This run uses the ASAP7 PDK with modified .lib files. The gates' delay, capacitance and power values were changed, so the results differ from those of the original ASAP7. The other PDK files (.lef, .gds, wire RC) are unchanged.

File: config.mk
export PLATFORM = asap7
export DESIGN_NAME = fetch_stage_flat
export DESIGN_NICKNAME = d
export VERILOG_FILES = /design/src/rtl/fetch_stage_if.sv /design/src/rtl/fetch_stage.sv /design/src/flat_wrapper.sv
export SDC_FILE = /design/constraint.sdc
export NUM_CORES = 1
export LEC_CHECK = 0
export ABC_AREA = 1
export BUFFER_PORTS_ARGS = -buffer_cell BUFx4_ASAP7_75t_R
export CAP_MARGIN = 30
export CELL_PAD_IN_SITES_DETAIL_PLACEMENT = 1
export CELL_PAD_IN_SITES_GLOBAL_PLACEMENT = 2
export CORE_UTILIZATION = 35
export CORNER = WC
export DETAILED_ROUTE_END_ITERATION = 10
export GPL_TIMING_DRIVEN = 0
export PLACE_DENSITY = 0.89
export SLEW_MARGIN = 20
export SYNTH_ARGS = -nofsm -noshare
export SYNTH_HDL_FRONTEND = slang
export SYNTH_SLANG_ARGS = --single-unit
export WC_NLDM_LIB_FILES = /design/modified/asap7sc7p5t_AO_RVT_SS_nldm_211120.lib /design/modified/asap7sc7p5t_INVBUF_RVT_SS_nldm_220122.lib /design/modified/asap7sc7p5t_OA_RVT_SS_nldm_211120.lib /design/modified/asap7sc7p5t_SIMPLE_RVT_SS_nldm_211120.lib /design/modified/asap7sc7p5t_SEQ_RVT_SS_nldm_220123.lib
File: constraint.sdc
# times in ps, capacitances in fF
create_clock -name clk -period 460 [get_ports clk]
set_input_delay 0 -clock clk [delete_from_list [all_inputs] [get_ports clk]]
set_output_delay 0 -clock clk [all_outputs]
set_load 2 [all_outputs]
File: src/rtl/fetch_stage_if.sv
// Bundle of the fetch stage's memory, redirect and IF/ID signals.
// master = fetch stage side, slave = memory / pipeline environment side.
interface fetch_stage_if;
    logic        imem_req;
    logic [15:0] imem_addr;
    logic        imem_ack;
    logic [15:0] imem_rdata;
    logic        redirect_valid;
    logic [15:0] redirect_pc;
    logic        id_stall;
    logic        id_valid;
    logic [15:0] id_instr;
    logic [15:0] id_pc;
    logic [15:0] id_pc_inc;
    logic        err;

    modport master (
        output imem_req, imem_addr,
        input  imem_ack, imem_rdata,
        input  redirect_valid, redirect_pc, id_stall,
        output id_valid, id_instr, id_pc, id_pc_inc, err
    );

    modport slave (
        input  imem_req, imem_addr,
        output imem_ack, imem_rdata,
        output redirect_valid, redirect_pc, id_stall,
        input  id_valid, id_instr, id_pc, id_pc_inc, err
    );
endinterface

File: src/rtl/fetch_stage.sv
// Instruction fetch: PC / next-PC selection, variable-latency imem requests,
// and a one-entry skid buffer in front of the IF/ID register.
module fetch_stage #(
    parameter logic [15:0] RESET_PC    = 16'h0000,
    parameter logic [4:0]  HALT_OPCODE = 5'b00000
) (
    input  logic          clk,
    input  logic          rst,
    fetch_stage_if.master bus,
    output logic [1:0]    fsm_state
);
    // Handshakes: a fetch completes on any cycle with imem_req=1 and
    // imem_ack=1; imem_addr holds while imem_req=1 and no ack has arrived.
    // IF/ID transfers to decode on every edge where id_valid=0 or id_stall=0.

    typedef enum logic [1:0] {
        S_FETCH = 2'd0,
        S_DRAIN = 2'd1,
        S_HALT  = 2'd2
    } state_t;

    state_t      state, state_nx;
    logic [15:0] pc, pc_nx;
    logic [15:0] req_addr;
    logic        outstanding;
    logic        run;
    logic        hold_valid;
    logic [15:0] hold_instr;
    logic [15:0] hold_pc;
    logic        accept;
    logic        advance;
    logic        is_halt;

    assign fsm_state = state;

    // run stays low for the first cycle after reset so a late ack from a
    // request killed by reset arrives with imem_req=0 and is flagged.
    always_comb begin
        bus.imem_req = 1'b0;
        if (run) begin
            case (state)
                S_FETCH: bus.imem_req = outstanding || !hold_valid;
                S_DRAIN: bus.imem_req = 1'b1;
                default: bus.imem_req = 1'b0;
            endcase
        end
    end

    assign bus.imem_addr = outstanding ? req_addr : pc;

    assign accept  = (state == S_FETCH) && bus.imem_req && bus.imem_ack &&
                     !bus.redirect_valid;
    assign is_halt = (bus.imem_rdata[15:11] == HALT_OPCODE);
    assign advance = !bus.id_valid || !bus.id_stall;

    always_comb begin
        state_nx = state;
        pc_nx    = pc;
        if (bus.redirect_valid) begin
            pc_nx    = {bus.redirect_pc[15:1], 1'b0};
            state_nx = (bus.imem_req && !bus.imem_ack) ? S_DRAIN : S_FETCH;
        end else begin
            case (state)
                S_FETCH: begin
                    if (accept) begin
                        if (is_halt) state_nx = S_HALT;
                        else         pc_nx    = pc + 16'd2;
                    end
                end
                S_DRAIN: begin
                    if (bus.imem_ack) state_nx = S_FETCH;
                end
                default: state_nx = S_HALT;
            endcase
        end
    end

    always_ff @(posedge clk or negedge rst) begin
        if (!rst) begin
            state         <= S_FETCH;
            pc            <= RESET_PC;
            req_addr      <= RESET_PC;
            outstanding   <= 1'b0;
            run           <= 1'b0;
            hold_valid    <= 1'b0;
            hold_instr    <= 16'h0000;
            hold_pc       <= 16'h0000;
            bus.id_valid  <= 1'b0;
            bus.id_instr  <= 16'h0000;
            bus.id_pc     <= 16'h0000;
            bus.id_pc_inc <= 16'h0000;
            bus.err       <= 1'b0;
        end else begin
            state       <= state_nx;
            pc          <= pc_nx;
            run         <= 1'b1;
            outstanding <= bus.imem_req && !bus.imem_ack;
            if (bus.imem_req) req_addr <= bus.imem_addr;

            if ((bus.redirect_valid && bus.redirect_pc[0]) ||
                (bus.imem_ack && !bus.imem_req))
                bus.err <= 1'b1;

            if (bus.redirect_valid) begin
                bus.id_valid <= 1'b0;
                hold_valid   <= 1'b0;
            end else if (advance) begin
                if (hold_valid) begin
                    bus.id_valid  <= 1'b1;
                    bus.id_instr  <= hold_instr;
                    bus.id_pc     <= hold_pc;
                    bus.id_pc_inc <= hold_pc + 16'd2;
                    hold_valid    <= 1'b0;
                end else if (accept) begin
                    bus.id_valid  <= 1'b1;
                    bus.id_instr  <= bus.imem_rdata;
                    bus.id_pc     <= bus.imem_addr;
                    bus.id_pc_inc <= bus.imem_addr + 16'd2;
                end else begin
                    bus.id_valid  <= 1'b0;
                end
            end else if (accept) begin
                // Only one request is ever in flight and none is issued while
                // the buffer is full, so this slot is always free here.
                hold_valid <= 1'b1;
                hold_instr <= bus.imem_rdata;
                hold_pc    <= bus.imem_addr;
            end
        end
    end
endmodule

File: src/flat_wrapper.sv
// flat-port wrapper written by rule: the top's interface ports become plain ports
module fetch_stage_flat 
#(
    parameter logic [15:0] RESET_PC    = 16'h0000,
    parameter logic [4:0]  HALT_OPCODE = 5'b00000
)
  (clk, rst, fsm_state, bus_imem_req, bus_imem_addr, bus_imem_ack, bus_imem_rdata, bus_redirect_valid, bus_redirect_pc, bus_id_stall, bus_id_valid, bus_id_instr, bus_id_pc, bus_id_pc_inc, bus_err);
  fetch_stage_if bus_i ();
  input  logic clk;
  input  logic rst;
  output logic [1:0] fsm_state;
  output wire logic [$bits(bus_i.imem_req)-1:0] bus_imem_req;
  output wire logic [$bits(bus_i.imem_addr)-1:0] bus_imem_addr;
  input wire logic [$bits(bus_i.imem_ack)-1:0] bus_imem_ack;
  input wire logic [$bits(bus_i.imem_rdata)-1:0] bus_imem_rdata;
  input wire logic [$bits(bus_i.redirect_valid)-1:0] bus_redirect_valid;
  input wire logic [$bits(bus_i.redirect_pc)-1:0] bus_redirect_pc;
  input wire logic [$bits(bus_i.id_stall)-1:0] bus_id_stall;
  output wire logic [$bits(bus_i.id_valid)-1:0] bus_id_valid;
  output wire logic [$bits(bus_i.id_instr)-1:0] bus_id_instr;
  output wire logic [$bits(bus_i.id_pc)-1:0] bus_id_pc;
  output wire logic [$bits(bus_i.id_pc_inc)-1:0] bus_id_pc_inc;
  output wire logic [$bits(bus_i.err)-1:0] bus_err;
  assign bus_imem_req = bus_i.imem_req;
  assign bus_imem_addr = bus_i.imem_addr;
  assign bus_i.imem_ack = bus_imem_ack;
  assign bus_i.imem_rdata = bus_imem_rdata;
  assign bus_i.redirect_valid = bus_redirect_valid;
  assign bus_i.redirect_pc = bus_redirect_pc;
  assign bus_i.id_stall = bus_id_stall;
  assign bus_id_valid = bus_i.id_valid;
  assign bus_id_instr = bus_i.id_instr;
  assign bus_id_pc = bus_i.id_pc;
  assign bus_id_pc_inc = bus_i.id_pc_inc;
  assign bus_err = bus_i.err;
  fetch_stage #(.RESET_PC(RESET_PC), .HALT_OPCODE(HALT_OPCODE)) u_core (.clk(clk), .rst(rst), .bus(bus_i), .fsm_state(fsm_state));
endmodule
File: asap7_excerpts/config.mk
# Some lines of asap7/config.mk
# The design's config.mk overrides what is set with ?=.
export DONT_USE_CELLS          = *x1p*_ASAP7* *xp*_ASAP7*
export DONT_USE_CELLS          += SDF* ICG*
export PLACE_DENSITY ?= 0.60
export MIN_ROUTING_LAYER       ?= M2
export MIN_CLK_ROUTING_LAYER   ?= M4
export MAX_ROUTING_LAYER       ?= M7
File: asap7_excerpts/tech.lef
# Some lines of asap7/lef/asap7_tech_1x_201209.lef
LAYER M2
  TYPE ROUTING ;
  DIRECTION HORIZONTAL ;
  WIDTH 0.018 ;
  PITCH 0.045 0.036 ;
END M2
LAYER M3
  TYPE ROUTING ;
  DIRECTION VERTICAL ;
  PITCH 0.036 ;
  WIDTH 0.018 ;
END M3
LAYER M4
  TYPE ROUTING ;
  DIRECTION HORIZONTAL ;
  PITCH 0.048 ;
  WIDTH 0.024 ;
END M4
LAYER M5
  TYPE ROUTING ;
  DIRECTION VERTICAL ;
  PITCH 0.048 ;
  WIDTH 0.024 ;
END M5
LAYER M6
  TYPE ROUTING ;
  DIRECTION HORIZONTAL ;
  PITCH 0.064 ;
  WIDTH 0.032 ;
END M6
LAYER M7
  TYPE ROUTING ;
  DIRECTION VERTICAL ;
  PITCH 0.064 ;
  WIDTH 0.032 ;
  TYPE ROUTING ;
  DIRECTION VERTICAL ;
END M7
# Some lines of asap7/lef/asap7sc7p5t_28_R_1x_220121a.lef
SITE asap7sc7p5t
  CLASS CORE ;
  SIZE 0.054 BY 0.270 ;
END asap7sc7p5t
File: asap7_excerpts/setRC.tcl
# Some lines of asap7/setRC.tcl
# Resistance in kohm and capacitance in fF, per um of wire. Final timing uses extracted values instead.
set_layer_rc -layer M2 -resistance 4.62311E-02 -capacitance 1.84542E-01
set_layer_rc -layer M3 -resistance 3.63251E-02 -capacitance 1.53955E-01
set_layer_rc -layer M4 -resistance 2.03083E-02 -capacitance 1.89434E-01
set_layer_rc -layer M5 -resistance 1.93005E-02 -capacitance 1.71593E-01
set_layer_rc -layer M6 -resistance 1.18619E-02 -capacitance 1.76146E-01
set_layer_rc -layer M7 -resistance 1.25311E-02 -capacitance 1.47030E-01
set_wire_rc -signal -resistance 3.23151E-02 -capacitance 1.73323E-01
set_wire_rc -clock -resistance 5.13971E-02 -capacitance 1.44549E-01
File: asap7_excerpts/modified/cells.lib
/* modified .lib (not the original values) */
/* Excerpt of the modified library that the flow read. Cells: for some kinds of gate, the type with
   the most total area after synthesis of the first run. Some cells of the worst setup path after
   synthesis of the first run are included. Some of that path's arcs have their delay table, with
   only the index points near the path's slews and loads. Of an arc's conditions, only those that
   set its delay on the path are kept. Further tables are examples, with their first few index
   points only. All files have the units and conditions of the first. Other cells, attributes and
   tables are omitted. */
/* /design/modified/asap7sc7p5t_AO_RVT_SS_nldm_211120.lib (modified) */
library (asap7sc7p5t_AO_RVT_SS_nldm_211120) {
  delay_model : table_lookup;
  capacitive_load_unit (1,ff);
  leakage_power_unit : "1pW";
  time_unit : "1ps";
  voltage_unit : "1V";
  input_threshold_pct_fall : 50;
  input_threshold_pct_rise : 50;
  nom_voltage : 0.63;
  output_threshold_pct_fall : 50;
  output_threshold_pct_rise : 50;
  slew_lower_threshold_pct_fall : 10;
  slew_lower_threshold_pct_rise : 10;
  slew_upper_threshold_pct_fall : 90;
  slew_upper_threshold_pct_rise : 90;
  lu_table_template (delay_template_7x7_x1) {
    variable_1 : input_net_transition;
    variable_2 : total_output_net_capacitance;
  }
  cell (AO21x1_ASAP7_75t_R) {
    area : 0.08748;
    leakage_power () {
      value : 1196.68;
    }
    pin (Y) {
      direction : output;
      function : "(A1 * A2) + (B)";
      timing () {
        related_pin : "A1";
        timing_sense : positive_unate;
        timing_type : combinational;
        cell_rise (delay_template_7x7_x1) {
          index_1 ("5, 10");
          index_2 ("0.72, 1.44, 2.88");
          values ( \
            "40.4752, 49.088, 64.9562", \
            "42.5464, 51.1644, 67.0303" \
          );
        }
      }
    }
    pin (A1) {
      direction : input;
      capacitance : 0.555666;
    }
    pin (A2) {
      direction : input;
      capacitance : 0.570512;
    }
    pin (B) {
      direction : input;
      capacitance : 0.571472;
    }
  }
}
/* /design/modified/asap7sc7p5t_INVBUF_RVT_SS_nldm_220122.lib (modified) */
library (asap7sc7p5t_INVBUF_RVT_SS_nldm_211120) {
  lu_table_template (delay_template_7x7_x1) {
    variable_1 : input_net_transition;
    variable_2 : total_output_net_capacitance;
  }
  cell (BUFx3_ASAP7_75t_R) {
    area : 0.08748;
    leakage_power () {
      value : 1669.02;
    }
    pin (Y) {
      direction : output;
      function : "A";
    }
    pin (A) {
      direction : input;
      capacitance : 0.423149;
    }
  }
  cell (BUFx6f_ASAP7_75t_R) {
    area : 0.1458;
    pin (Y) {
      direction : output;
      function : "A";
      timing () {
        related_pin : "A";
        timing_sense : positive_unate;
        timing_type : combinational;
        cell_fall (delay_template_7x7_x1) {
          index_1 ("5, 10, 20, 40");
          index_2 ("5.76, 11.52");
          values ( \
            "36.7387, 44.4557", \
            "39.241, 46.8907", \
            "44.1037, 51.8382", \
            "53.5618, 61.2557" \
          );
        }
      }
    }
    pin (A) {
      direction : input;
      capacitance : 0.805853;
    }
  }
  cell (INVx1_ASAP7_75t_R) {
    area : 0.04374;
    leakage_power () {
      value : 346.507;
    }
    pin (Y) {
      direction : output;
      function : "!A";
      timing () {
        related_pin : "A";
        timing_sense : negative_unate;
        timing_type : combinational;
        cell_fall (delay_template_7x7_x1) {
          index_1 ("10, 20, 40");
          index_2 ("0.72, 1.44");
          values ( \
            "10.8416, 14.553", \
            "14.387, 18.6443", \
            "19.3999, 25.4162" \
          );
        }
      }
    }
    pin (A) {
      direction : input;
      capacitance : 0.434075;
    }
  }
}
/* /design/modified/asap7sc7p5t_OA_RVT_SS_nldm_211120.lib (modified) */
library (asap7sc7p5t_OA_RVT_SS_nldm_211120) {
  lu_table_template (delay_template_7x7_x1) {
    variable_1 : input_net_transition;
    variable_2 : total_output_net_capacitance;
  }
  power_lut_template (power_template_7x7_x1) {
    variable_1 : input_transition_time;
    variable_2 : total_output_net_capacitance;
  }
  cell (OA21x2_ASAP7_75t_R) {
    area : 0.10206;
    pin (Y) {
      direction : output;
      function : "(A1 * B) + (A2 * B)";
      timing () {
        related_pin : "B";
        timing_sense : positive_unate;
        timing_type : combinational;
        when : "(A1 * !A2)";
        cell_rise (delay_template_7x7_x1) {
          index_1 ("20, 40");
          index_2 ("1.44, 2.88");
          values ( \
            "48.9808, 57.0342", \
            "55.8606, 63.9093" \
          );
        }
      }
    }
    pin (A1) {
      direction : input;
      capacitance : 0.420664;
    }
    pin (A2) {
      direction : input;
      capacitance : 0.445198;
    }
    pin (B) {
      direction : input;
      capacitance : 0.435919;
    }
  }
  cell (OAI21x1_ASAP7_75t_R) {
    area : 0.11664;
    leakage_power () {
      value : 1412.82;
    }
    pin (Y) {
      direction : output;
      function : "(!A1 * !A2) + (!B)";
      internal_power () {
        related_pin : "B";
        when : "(!A1 * A2)";
        rise_power (power_template_7x7_x1) {
          index_1 ("5, 10, 20");
          index_2 ("0.72, 1.44, 2.88");
          values ( \
            "0.148378, 0.150235, 0.151864", \
            "0.145741, 0.147594, 0.15022", \
            "0.142184, 0.14468, 0.14643" \
          );
        }
      }
    }
    pin (A1) {
      direction : input;
      capacitance : 0.843157;
    }
    pin (A2) {
      direction : input;
      capacitance : 0.716981;
    }
    pin (B) {
      direction : input;
      capacitance : 0.957399;
    }
  }
}
/* /design/modified/asap7sc7p5t_SIMPLE_RVT_SS_nldm_211120.lib (modified) */
library (asap7sc7p5t_SIMPLE_RVT_SS_nldm_211120) {
  lu_table_template (delay_template_7x7_x1) {
    variable_1 : input_net_transition;
    variable_2 : total_output_net_capacitance;
  }
  power_lut_template (power_template_7x7_x1) {
    variable_1 : input_transition_time;
    variable_2 : total_output_net_capacitance;
  }
  cell (AND2x2_ASAP7_75t_R) {
    area : 0.08748;
    leakage_power () {
      value : 1874.52;
    }
    pin (Y) {
      direction : output;
      function : "(A * B)";
      timing () {
        related_pin : "A";
        timing_sense : positive_unate;
        timing_type : combinational;
        cell_rise (delay_template_7x7_x1) {
          index_1 ("5, 10");
          index_2 ("1.44, 2.88, 5.76");
          values ( \
            "30.5981, 36.7334, 47.5394", \
            "32.14, 38.2723, 49.0859" \
          );
        }
      }
    }
    pin (A) {
      direction : input;
      capacitance : 0.357997;
    }
    pin (B) {
      direction : input;
      capacitance : 0.39231;
    }
  }
  cell (NAND2x1_ASAP7_75t_R) {
    area : 0.08748;
    leakage_power () {
      value : 703.731;
    }
    pin (Y) {
      direction : output;
      function : "(!A) + (!B)";
      timing () {
        related_pin : "B";
        timing_sense : negative_unate;
        timing_type : combinational;
        cell_rise (delay_template_7x7_x1) {
          index_1 ("10, 20, 40");
          index_2 ("0.72, 1.44");
          values ( \
            "13.4027, 18.1568", \
            "16.8461, 21.4269", \
            "22.1813, 28.2122" \
          );
        }
      }
      internal_power () {
        related_pin : "B";
        rise_power (power_template_7x7_x1) {
          index_1 ("5, 10");
          index_2 ("0.72, 1.44");
          values ( \
            "0.125416, 0.129338", \
            "0.120265, 0.125177" \
          );
        }
      }
    }
    pin (A) {
      direction : input;
      capacitance : 0.804662;
    }
    pin (B) {
      direction : input;
      capacitance : 0.804266;
    }
  }
  cell (NOR2x1_ASAP7_75t_R) {
    area : 0.08748;
    leakage_power () {
      value : 1149.65;
    }
    pin (Y) {
      direction : output;
      function : "(!A * !B)";
      timing () {
        related_pin : "A";
        timing_sense : negative_unate;
        timing_type : combinational;
        cell_rise (delay_template_7x7_x1) {
          index_1 ("5, 10, 20");
          index_2 ("0.72, 1.44");
          values ( \
            "23.5665, 31.4252", \
            "26.3248, 34.2418", \
            "31.0997, 39.0758" \
          );
        }
      }
    }
    pin (A) {
      direction : input;
      capacitance : 0.676948;
    }
    pin (B) {
      direction : input;
      capacitance : 0.688071;
    }
  }
  cell (OR2x2_ASAP7_75t_R) {
    area : 0.08748;
    leakage_power () {
      value : 1237.41;
    }
    pin (Y) {
      direction : output;
      function : "(A) + (B)";
    }
    pin (A) {
      direction : input;
      capacitance : 0.354776;
    }
    pin (B) {
      direction : input;
      capacitance : 0.365116;
    }
  }
  cell (OR3x1_ASAP7_75t_R) {
    area : 0.08748;
    pin (Y) {
      direction : output;
      function : "(A) + (B) + (C)";
      timing () {
        related_pin : "B";
        timing_sense : positive_unate;
        timing_type : combinational;
        cell_rise (delay_template_7x7_x1) {
          index_1 ("20, 40, 80");
          index_2 ("0.72, 1.44");
          values ( \
            "24.4516, 29.2114", \
            "30.1578, 34.9998", \
            "37.8233, 42.6726" \
          );
        }
      }
    }
    pin (A) {
      direction : input;
      capacitance : 0.411884;
    }
    pin (B) {
      direction : input;
      capacitance : 0.383177;
    }
    pin (C) {
      direction : input;
      capacitance : 0.383568;
    }
  }
  cell (TIEHIx1_ASAP7_75t_R) {
    area : 0.04374;
    leakage_power () {
      value : 1.06081;
    }
    pin (H) {
      direction : output;
      function : "1";
    }
  }
  cell (XOR2x2_ASAP7_75t_R) {
    area : 0.16038;
    leakage_power () {
      value : 2369.9;
    }
    pin (Y) {
      direction : output;
      function : "(A * !B) + (!A * B)";
      timing () {
        related_pin : "A";
        timing_sense : positive_unate;
        timing_type : combinational;
        when : "!B";
        cell_rise (delay_template_7x7_x1) {
          index_1 ("5, 10");
          index_2 ("1.44, 2.88");
          values ( \
            "35.6363, 42.2231", \
            "37.2076, 43.7803" \
          );
        }
      }
    }
    pin (A) {
      direction : input;
      capacitance : 0.618496;
    }
    pin (B) {
      direction : input;
      capacitance : 0.657844;
    }
  }
}
/* /design/modified/asap7sc7p5t_SEQ_RVT_SS_nldm_220123.lib (modified) */
library (asap7sc7p5t_SEQ_RVT_SS_nldm_220123) {
  lu_table_template (delay_template_7x7) {
    variable_1 : input_net_transition;
    variable_2 : total_output_net_capacitance;
  }
  power_lut_template (passive_power_template_7x1) {
    variable_1 : input_transition_time;
  }
  cell (DFFASRHQNx1_ASAP7_75t_R) {
    area : 0.37908;
    leakage_power () {
      value : 2322.55;
    }
    pin (QN) {
      direction : output;
      function : "IQN";
      timing () {
        related_pin : "CLK";
        timing_sense : non_unate;
        timing_type : rising_edge;
        cell_fall (delay_template_7x7) {
          index_1 ("5, 10");
          index_2 ("0.72, 1.44, 2.88");
          values ( \
            "77.1315, 86.1105, 99.7382", \
            "78.8903, 87.8895, 101.52" \
          );
        }
      }
    }
    pin (CLK) {
      direction : input;
      capacitance : 0.325487;
      internal_power () {
        when : "(!D * !RESETN * !SETN * !QN)";
        rise_power (passive_power_template_7x1) {
          index_1 ("5, 10");
          values ( \
            "0.120993, 0.120097" \
          );
        }
      }
    }
    pin (D) {
      direction : input;
      capacitance : 0.395858;
    }
    pin (RESETN) {
      direction : input;
      capacitance : 0.528019;
    }
    pin (SETN) {
      direction : input;
      capacitance : 0.769807;
    }
    ff (IQN,IQNN) {
      clear : "!SETN";
      clocked_on : "CLK";
      next_state : "!D";
      preset : "!RESETN";
    }
  }
}
The following results are with the modified .lib, not the original.
### Use of the excerpt's cells after synthesis of the first run

Instances and area
* DFFASRHQNx1: count 117, area 44.352 µm²
* NAND2x1: count 219, area 19.158 µm²
* OAI21x1: count 69, area 8.048 µm²
* OA21x2: count 48, area 4.899 µm²
* INVx1: count 107, area 4.680 µm²
* BUFx3: count 37, area 3.237 µm²
* NOR2x1: count 24, area 2.100 µm²
* OR2x2: count 24, area 2.100 µm²
* AO21x1: count 21, area 1.837 µm²
* OR3x1: count 21, area 1.837 µm²
* XOR2x2: count 10, area 1.604 µm²
* BUFx6f: count 7, area 1.021 µm²
* AND2x2: count 1, area 0.087 µm²
* TIEHIx1: count 1, area 0.044 µm²
* other types (11): count 91, area 10.570 µm²
* all cells: count 797, area 105.574 µm²

### Worst setup path after synthesis of the first run, arc by arc

Ideal clock, no wire load.

* path kind: register to register
* launch clock arrival: 0.0 ps

Arc by arc
* DFFASRHQNx1: pins CLK to QN, edge in and out rise to fall, input slew 0.0 ps, fanout 1, load 0.80 fF, arc delay 76.4 ps
* BUFx6f: pins A to Y, edge in and out fall to fall, input slew 34.8 ps, fanout 10, load 8.48 fF, arc delay 54.7 ps
* INVx4: pins A to Y, edge in and out fall to rise, input slew 29.9 ps, fanout 6, load 4.40 fF, arc delay 21.6 ps
* OR3x1: pins B to Y, edge in and out rise to rise, input slew 25.6 ps, fanout 1, load 0.43 fF, arc delay 24.1 ps
* INVx1: pins A to Y, edge in and out rise to fall, input slew 12.2 ps, fanout 3, load 1.23 fF, arc delay 14.4 ps
* OR3x1: pins A to Y, edge in and out fall to fall, input slew 16.9 ps, fanout 4, load 2.28 fF, arc delay 51.7 ps
* OR3x1: pins A to Y, edge in and out fall to fall, input slew 33.0 ps, fanout 1, load 0.80 fF, arc delay 46.1 ps
* BUFx6f: pins A to Y, edge in and out fall to fall, input slew 19.3 ps, fanout 10, load 7.16 fF, arc delay 45.7 ps
* BUFx6f: pins A to Y, edge in and out fall to fall, input slew 26.5 ps, fanout 10, load 8.04 fF, arc delay 50.2 ps
* NAND2x1: pins B to Y, edge in and out fall to rise, input slew 28.7 ps, fanout 1, load 0.44 fF, arc delay 17.1 ps
* OA21x2: pins B to Y, edge in and out rise to rise, input slew 24.0 ps, fanout 1, load 0.42 fF, arc delay 44.7 ps
* BUFx3: pins A to Y, edge in and out rise to rise, input slew 20.8 ps, fanout 1, load 0.40 fF, arc delay 33.9 ps

* arrival: 480.5 ps
* data required time: 427.5 ps
* setup slack: -53.0 ps

The following results are with the modified .lib, not the original.
==> results of run 1 <==
## state kept, by name, summed over array words and instances (netlist names), 2 cells and up
name,flops
u_core.bus.id_instr,16
u_core.bus.id_pc_inc,16
u_core.hold_instr,16
u_core.hold_pc,16
u_core.req_addr,16
u_core.bus.id_pc,15
u_core.pc,15
u_core.fsm_state,2
## final cells by class
class / instances / area (µm²) / area share
clock buffers: 20 / 3.72 / 0.0239
well taps: 128 / 3.73 / 0.0240
inverters: 109 / 5.44 / 0.0350
clock inverters: 10 / 0.685 / 0.00441
tie cells: 118 / 5.16 / 0.0332
multi-input cells: 483 / 56.0 / 0.360
plain buffers: 38 / 6.43 / 0.0413
flip-flops and latches: 117 / 44.4 / 0.285
repair buffers: 265 / 30.0 / 0.193
## repair_timing
item | CTS | global route
setup buffers | 29 | 9
setup endpoints to repair | 124 | 124
pin swaps | 37 | 19
resized for setup | 215 | 45
endpoints found under the hold margin | 167 | 1
cloned | 15 | 0
hold buffers | 108 | 1
## power by group through the flow
stage | clock network (mW) | logic, mW | registers, mW
global route | 0.161 | 0.257 | 0.177
floorplan | 0 | 0.148 | 0.169
detailed placement | 0 | 0.206 | 0.173
global placement | 0 | 0.203 | 0.173
CTS | 0.153 | 0.236 | 0.173
finish | 0.150 | 0.241 | 0.174
## per-layer routing
layer  up-vias  global-route usage
M1        2989                   -
M2        4380               0.197
M3         347               0.191
M4          72              0.0247
M5           0              0.0178
M6           0                   0
M7           -                   0
## final timing paths
check	from	to	slack, ps	cells past startpoint
min in group asynchronous	rst	u_core.bus.id_instr[8]$_DFFE_PN0P_	29	5
worst min register to register	u_core.bus.id_instr[12]$_DFFE_PN0P_	u_core.bus.id_instr[12]$_DFFE_PN0P_	82	1
max in group asynchronous	rst	u_core.fsm_state[1]$_DFFE_PN0P_	164	7
worst max register to register	u_core.outstanding$_DFF_PN0_	u_core.bus.id_pc_inc[6]$_DFFE_PN0P_	-48	11
worst max-delay path	u_core.outstanding$_DFF_PN0_	u_core.bus.id_pc_inc[6]$_DFFE_PN0P_	-48	11
worst min-delay path	bus_redirect_pc[5]	u_core.pc[5]$_DFFE_PN0P_	8	7
## cells by family after synthesis
| group | Yosys count | synth area share |
|---|---|---|
| AOI/OAI and AO/OA | 139 | 0.141 |
| and+or+nand+nor | 329 | 0.297 |
| other | 1 | 0.000414 |
| xor gates and xnor gates | 15 | 0.0228 |
| buffers and inverters | 196 | 0.118 |
| DFF | 117 | 0.420 |
## cell usage after synthesis, types with 4 or more instances
| cell | instances |
|---|---|
| OR2x2 | 24 |
| OR4x1 | 4 |
| NOR2x1 | 24 |
| OAI21x1 | 69 |
| XNOR2x2 | 5 |
| NAND3x1 | 34 |
| BUFx6f | 7 |
| BUFx2 | 41 |
| AO21x1 | 21 |
| INVx1 | 107 |
| BUFx3 | 37 |
| OR3x1 | 21 |
| NAND2x1 | 219 |
| OA21x2 | 48 |
| DFFASRHQNx1 | 117 |
| XOR2x2 | 10 |
## through the flow
step | util | hold WS [ps] | power, mW | instances | setup slack (ps)
6_report | 0.519 | 7.62 | 0.565 | 1288 | -47.6
5_1_grt | 0.519 | 0.405 | 0.595 | 1288 | -66.8
4_1_cts | 0.509 | 0.625 | 0.561 | 1284 | -48.9
3_5_place_dp | 0.428 | 21.2 | 0.379 | 1148 | -96.5
3_3_place_gp | 0.426 | 62.1 | 0.376 | 1146 | -93.4
2_1_floorplan | - | -27.1 | 0.317 | 914 | -48.7
## worst max-delay path, cell delays in order, from the launching register on
cell         delay, ps
DFFASRHQNx1         87
BUFx6f              49
BUFx12f             38
BUFx12f             43
NAND2x2             24
NAND3x1             22
NAND2x2             29
NAND2x2             24
OR3x1               62
XOR2x2              63
INVx2               11
OAI21x1             20
==> results.md, run 1 <==
- Status: complete, but fails checks
- Failing checks: setup timing
- Fin. max-slew vios: 0
- Final period util: 1.10
- Most frequent cells in the layout: BUFx2, TIEHIx1, DFFASRHQNx1
- Area Overhead vs Synth: 47.3%
- Clock insertion delay at the later pin of the skew report: 159 ps
- Sequential power share: 0.308
- Area share of the largest cell type after synthesis: 0.420
- Num CTS Buffers: 17
- CP Capture Type: flop
- Crit start category: flop
- Hold Fails Final Rpt: 0
- Rows: 64
- Critical path arrival: 632 ps
- Most common flop cell mapped by yosys: DFFASRHQNx1
- Vias per cell: 6.05
- Final TNS setup: -3207 ps
- Placer Congestion: 0.548
- Static Leak: 1180 nW
- Wire length on M2: 996 µm
- Hold Crit Class: input port to flop
- H-tree lvl count: 4
- CORE AREA: 300 µm²
- Post-synth cell types: 25
- Register bit count reported by yosys: 117
- N_diodes: 0
- Netlist Area Pre-Place: 106 µm²
- Starting density of the core: 0.352
- Setup-failing EPs final: 114
- Antenna Violating Nets Remaining: 0
- # clock sinks: 117
- GR Util All Layers: 0.0889
- Placed Area: 128 µm²
- Setup CP Type: flop to flop
- Switching power: 0.244 mW
- Drt wl/cell: 2.05 µm
- Syn_area_per_cell: 0.132 µm²
- Uppermost routed layer: M5
- Clock power share: 0.265
- Worst-path clk slew: 27 ps
- Vias in the first global route: 7667
- Detail Route M3 WL: 1.40 mm
- Worst-Margin Slew: 208 ps
- Comb pwr share: 0.426
- Largest net degree at the start of global routing: 55
- Peak Freq: 1970 MHz
- Final worst setup slack: -47.6 ps
- Gr ovfl total: 0
- Drt drc: 0
- Relative slew slack: 0.350
- Worst-path maximum fanout: 8
- Post-route cell area: 156 µm²
- Synthesis Warnings: 1
- Clock tree from TritonCTS: built
- PwrDens: 3630 nW/µm²
- Max-Cap Viols: 0
- Die span in y: 19.4 µm
- DP HPWL: 1.73 mm
- Sequential area share after synthesis: 0.420
- Max IR drop VDD: 1570 µV
- First-pass GRT wire length: 4.12 mm
- NumNets Final: 1186
- Fraction of layout cells with a size suffix above 1: 0.492
- Die width: 19.4 µm
- Min Tclk post-route: 508 ps
- # port buffers: 104
- WP data required: 584 ps
- Yosys top cell by area: DFFASRHQNx1
- Ys async rst share: 1.00
- Routed WL: 2.64 mm
- Total die area: 375 µm²
- M4 WL post-DR: 192 µm
- Top post-synthesis cells by area: DFFASRHQNx1, NAND2x1, OAI21x1
- IO Pins: 106
- Internal power: 0.320 mW
- FILL cells: 1953
- DR pass1 iterations: 3
- Net switching fraction of the power: 0.432
- Gate Count Post-Synth: 797
- Max Root-Sink Buffers: 2
- Via count: 7788
- Clk_skew: 9.96 ps
- Initial DRC count: 76
- Root buffer cell: BUFx4
- RSZ-0062 raised after global routing: yes
Power figures use the tool's default switching activity.
==> run 2, diff against run 1 <==
--- a/config.mk
+++ b/config.mk
@@ -6,6 +6,7 @@
 export NUM_CORES = 1
 export LEC_CHECK = 0
 export ABC_AREA = 1
+export ABC_CLOCK_PERIOD_IN_PS = 460
 export BUFFER_PORTS_ARGS = -buffer_cell BUFx4_ASAP7_75t_R
 export CAP_MARGIN = 30
 export CELL_PAD_IN_SITES_DETAIL_PLACEMENT = 1
@@ -14,6 +15,7 @@
 export CORNER = WC
 export DETAILED_ROUTE_END_ITERATION = 10
 export GPL_TIMING_DRIVEN = 0
+export MAX_ROUTING_LAYER = M5
 export PLACE_DENSITY = 0.89
 export SLEW_MARGIN = 20
 export SYNTH_ARGS = -nofsm -noshare
The following results are with the modified .lib, not the original.
==> results.md, run 2 (synthesized netlist as in run 1, its figures left out) <==
- Clock insertion delay at the later pin of the skew report: 160 ps (about the same)
- Starting density of the core: 0.352 (unchanged)
- Placed Cells: 1148 (unchanged)
- Failing checks: setup timing
- Min-delay src: bus_redirect_pc[5]
- Hold Crit Class: input port to flop
- Status: complete, but fails checks
- H-tree lvl count: 4 (unchanged)
- DP HPWL: 1.73 mm (unchanged)
- Largest net degree at the start of global routing: 55 (unchanged)
- Non-Filler Instances: 1289 (+0.078%)
- DR pass1 iterations: 3 (unchanged)
- PwrDens: 3630 nW/µm² (about the same)
- Post-route cell area: 156 µm² (+0.36%)
- CORE AREA: 300 µm² (unchanged)
- Max Root-Sink Buffers: 2 (unchanged)
- Area Overhead vs Synth: 47.8%
- Initial DRC count: 81 (+6.6%)
- Final TNS setup: -3294 ps (-87.2 ps)
- Max IR drop VDD: 1630 µV (+3.8%)
- Hold Fails Final Rpt: 0 (unchanged)
- NumNets Final: 1187 (+0.084%)
- Critical path arrival: 633 ps (about the same)
- Detail Route M3 WL: 1.39 mm (-0.22%)
- Antenna Violating Nets Remaining: 0 (unchanged)
- Die span in y: 19.4 µm (unchanged)
- Static Leak: 1190 nW (+0.75%)
- M4 WL post-DR: 169 µm (-12%)
- Min Tclk post-route: 509 ps (+0.909 ps)
- Root buffer cell: BUFx4
- Worst-path clk slew: 27 ps (about the same)
- Via count: 7750 (-0.49%)
- Max-Cap Viols: 0 (unchanged)
- Die width: 19.4 µm (unchanged)
- IO Pins: 106 (unchanged)
- Vias in the first global route: 7632 (-0.46%)
- GR Util All Layers: 0.116 (+0.0270)
- Routed WL: 2.66 mm (+0.79%)
- Clk_skew: 10.3 ps (+0.329 ps)
- # port buffers: 104 (unchanged)
- Reg2Reg Depth: 11 (unchanged)
- WP data required: 585 ps (about the same)
- Drt wl/cell: 2.07 µm (+0.72%)
- CP Capture Type: flop
- First-pass GRT wire length: 4.12 mm (-0.15%)
- # clock sinks: 117 (unchanged)
- Num CTS Buffers: 17 (unchanged)
- Rows: 64 (unchanged)
- Most frequent cells in the layout: BUFx2, TIEHIx1, DFFASRHQNx1
- Total power: 0.567 mW (+0.37%)
- Placer Congestion: 0.604 (+10%)
- Clock tree from TritonCTS: built
- Util after Layout: 0.521 (+0.00185)
- End of the worst register-to-register path: u_core.bus.id_pc_inc[6]$_DFFE_PN0P_
- Fraction of layout cells with a size suffix above 1: 0.494 (+0.00130)
- Drt drc: 0 (unchanged)
- Critical R2R Launch: u_core.outstanding$_DFF_PN0_
- Relative slew slack: 0.355 (+0.00485)
- Gr ovfl total: 0 (unchanged)
- Peak Freq: 1970 MHz (-0.18%)
- Vias per cell: 6.01 (-0.57%)
- Total die area: 375 µm² (unchanged)
- Fin. max-slew vios: 0 (unchanged)
- Final period util: 1.11 (+0.00198)
- Setup CP Type: flop to flop
- Crit start category: flop
- Setup-failing EPs final: 114 (unchanged)
- N_diodes: 0 (unchanged)
- Setup slack, reg-to-reg: -49 ps (about the same)
- RSZ-0062 raised after global routing: yes
- Placed Area: 128 µm² (unchanged)
- Worst-path maximum fanout: 8 (unchanged)
- Worst-Margin Slew: 207 ps (-1.55 ps)
- Hold Path Stages: 7 (unchanged)
- Hold path endpoint: u_core.pc[5]$_DFFE_PN0P_
- Wire length on M2: 1.03 mm (+3.5%)
- Final worst setup slack: -48.5 ps (-0.909 ps)
run 2: changes by cell type in the layout (fill, tap and decap cells not counted), sizes merged:
cell and change:
BUF +1
run 2: worst max-delay path, cell delays in order (launching register included):
cell	delay, ps
DFFASRHQNx1	87
BUFx6f	49
BUFx12f	39
BUFx12f	44
NAND2x2	22
NAND3x1	25
NAND2x2	28
NAND2x2	24
OR3x1	62
XOR2x2	63
INVx2	11
OAI21x1	20
run 2: power by group:
part	switching (mW)	internal, mW
logic	0.138	0.103
registers	0.0273	0.147
clock network	0.0807	0.0700
run 2: per-layer routing:
layer,share of wire,track usage
M7,0,-
M6,0,-
M5,0.026,0.0191
M4,0.063,0.0236
M3,0.52,0.190
M2,0.39,0.199
run 2: metrics by stage:
step	setup WS [ps]	hold WS, ps
floorplan	-48.7	-27.1
global placement	-93.5	62.1
detailed placement	-96.6	21.2
CTS	-49.0	0.596
global route	-62.8	0.245
finish	-48.5	6.56
run 2: area by class of cell:
cell class | instances | area [µm²]
multi-input cells | 483 | 56.2
fillers | 1955 | 143
well taps | 128 | 3.73
clock inverters | 10 | 0.685
repair buffers | 266 | 30.3
flip-flops and latches | 117 | 44.4
plain buffers | 38 | 6.43
inverters | 109 | 5.42
tie cells | 118 | 5.16
clock buffers | 20 | 3.72
run 2: how the worst max path moves through the flow:
| stage | from | to | slack (ps) | depth (start not counted) |
|---|---|---|---|---|
| finish | u_core.outstanding$_DFF_PN0_ | u_core.bus.id_pc_inc[6]$_DFFE_PN0P_ | -49 | 11 |
| global route | u_core.outstanding$_DFF_PN0_ | u_core.bus.id_pc_inc[6]$_DFFE_PN0P_ | -63 | 11 |
| CTS | u_core.outstanding$_DFF_PN0_ | u_core.bus.id_pc_inc[6]$_DFFE_PN0P_ | -49 | 11 |
| detailed placement | u_core.outstanding$_DFF_PN0_ | u_core.bus.id_instr[8]$_DFFE_PN0P_ | -97 | 11 |
| global placement | u_core.outstanding$_DFF_PN0_ | u_core.bus.id_instr[7]$_DFFE_PN0P_ | -94 | 11 |
| floorplan | u_core.outstanding$_DFF_PN0_ | u_core.hold_pc[0]$_DFFE_PN0P_ | -49 | 11 |
run 2: timing repair:
item | CTS | global route
setup buffers | 29 | 8
hold buffers | 108 | 1
gates cloned | 15 | 1
resized for setup | 217 | 48
endpoints found under the hold margin | 167 | 1
pin swaps | 37 | 22
setup endpoints to repair | 124 | 124
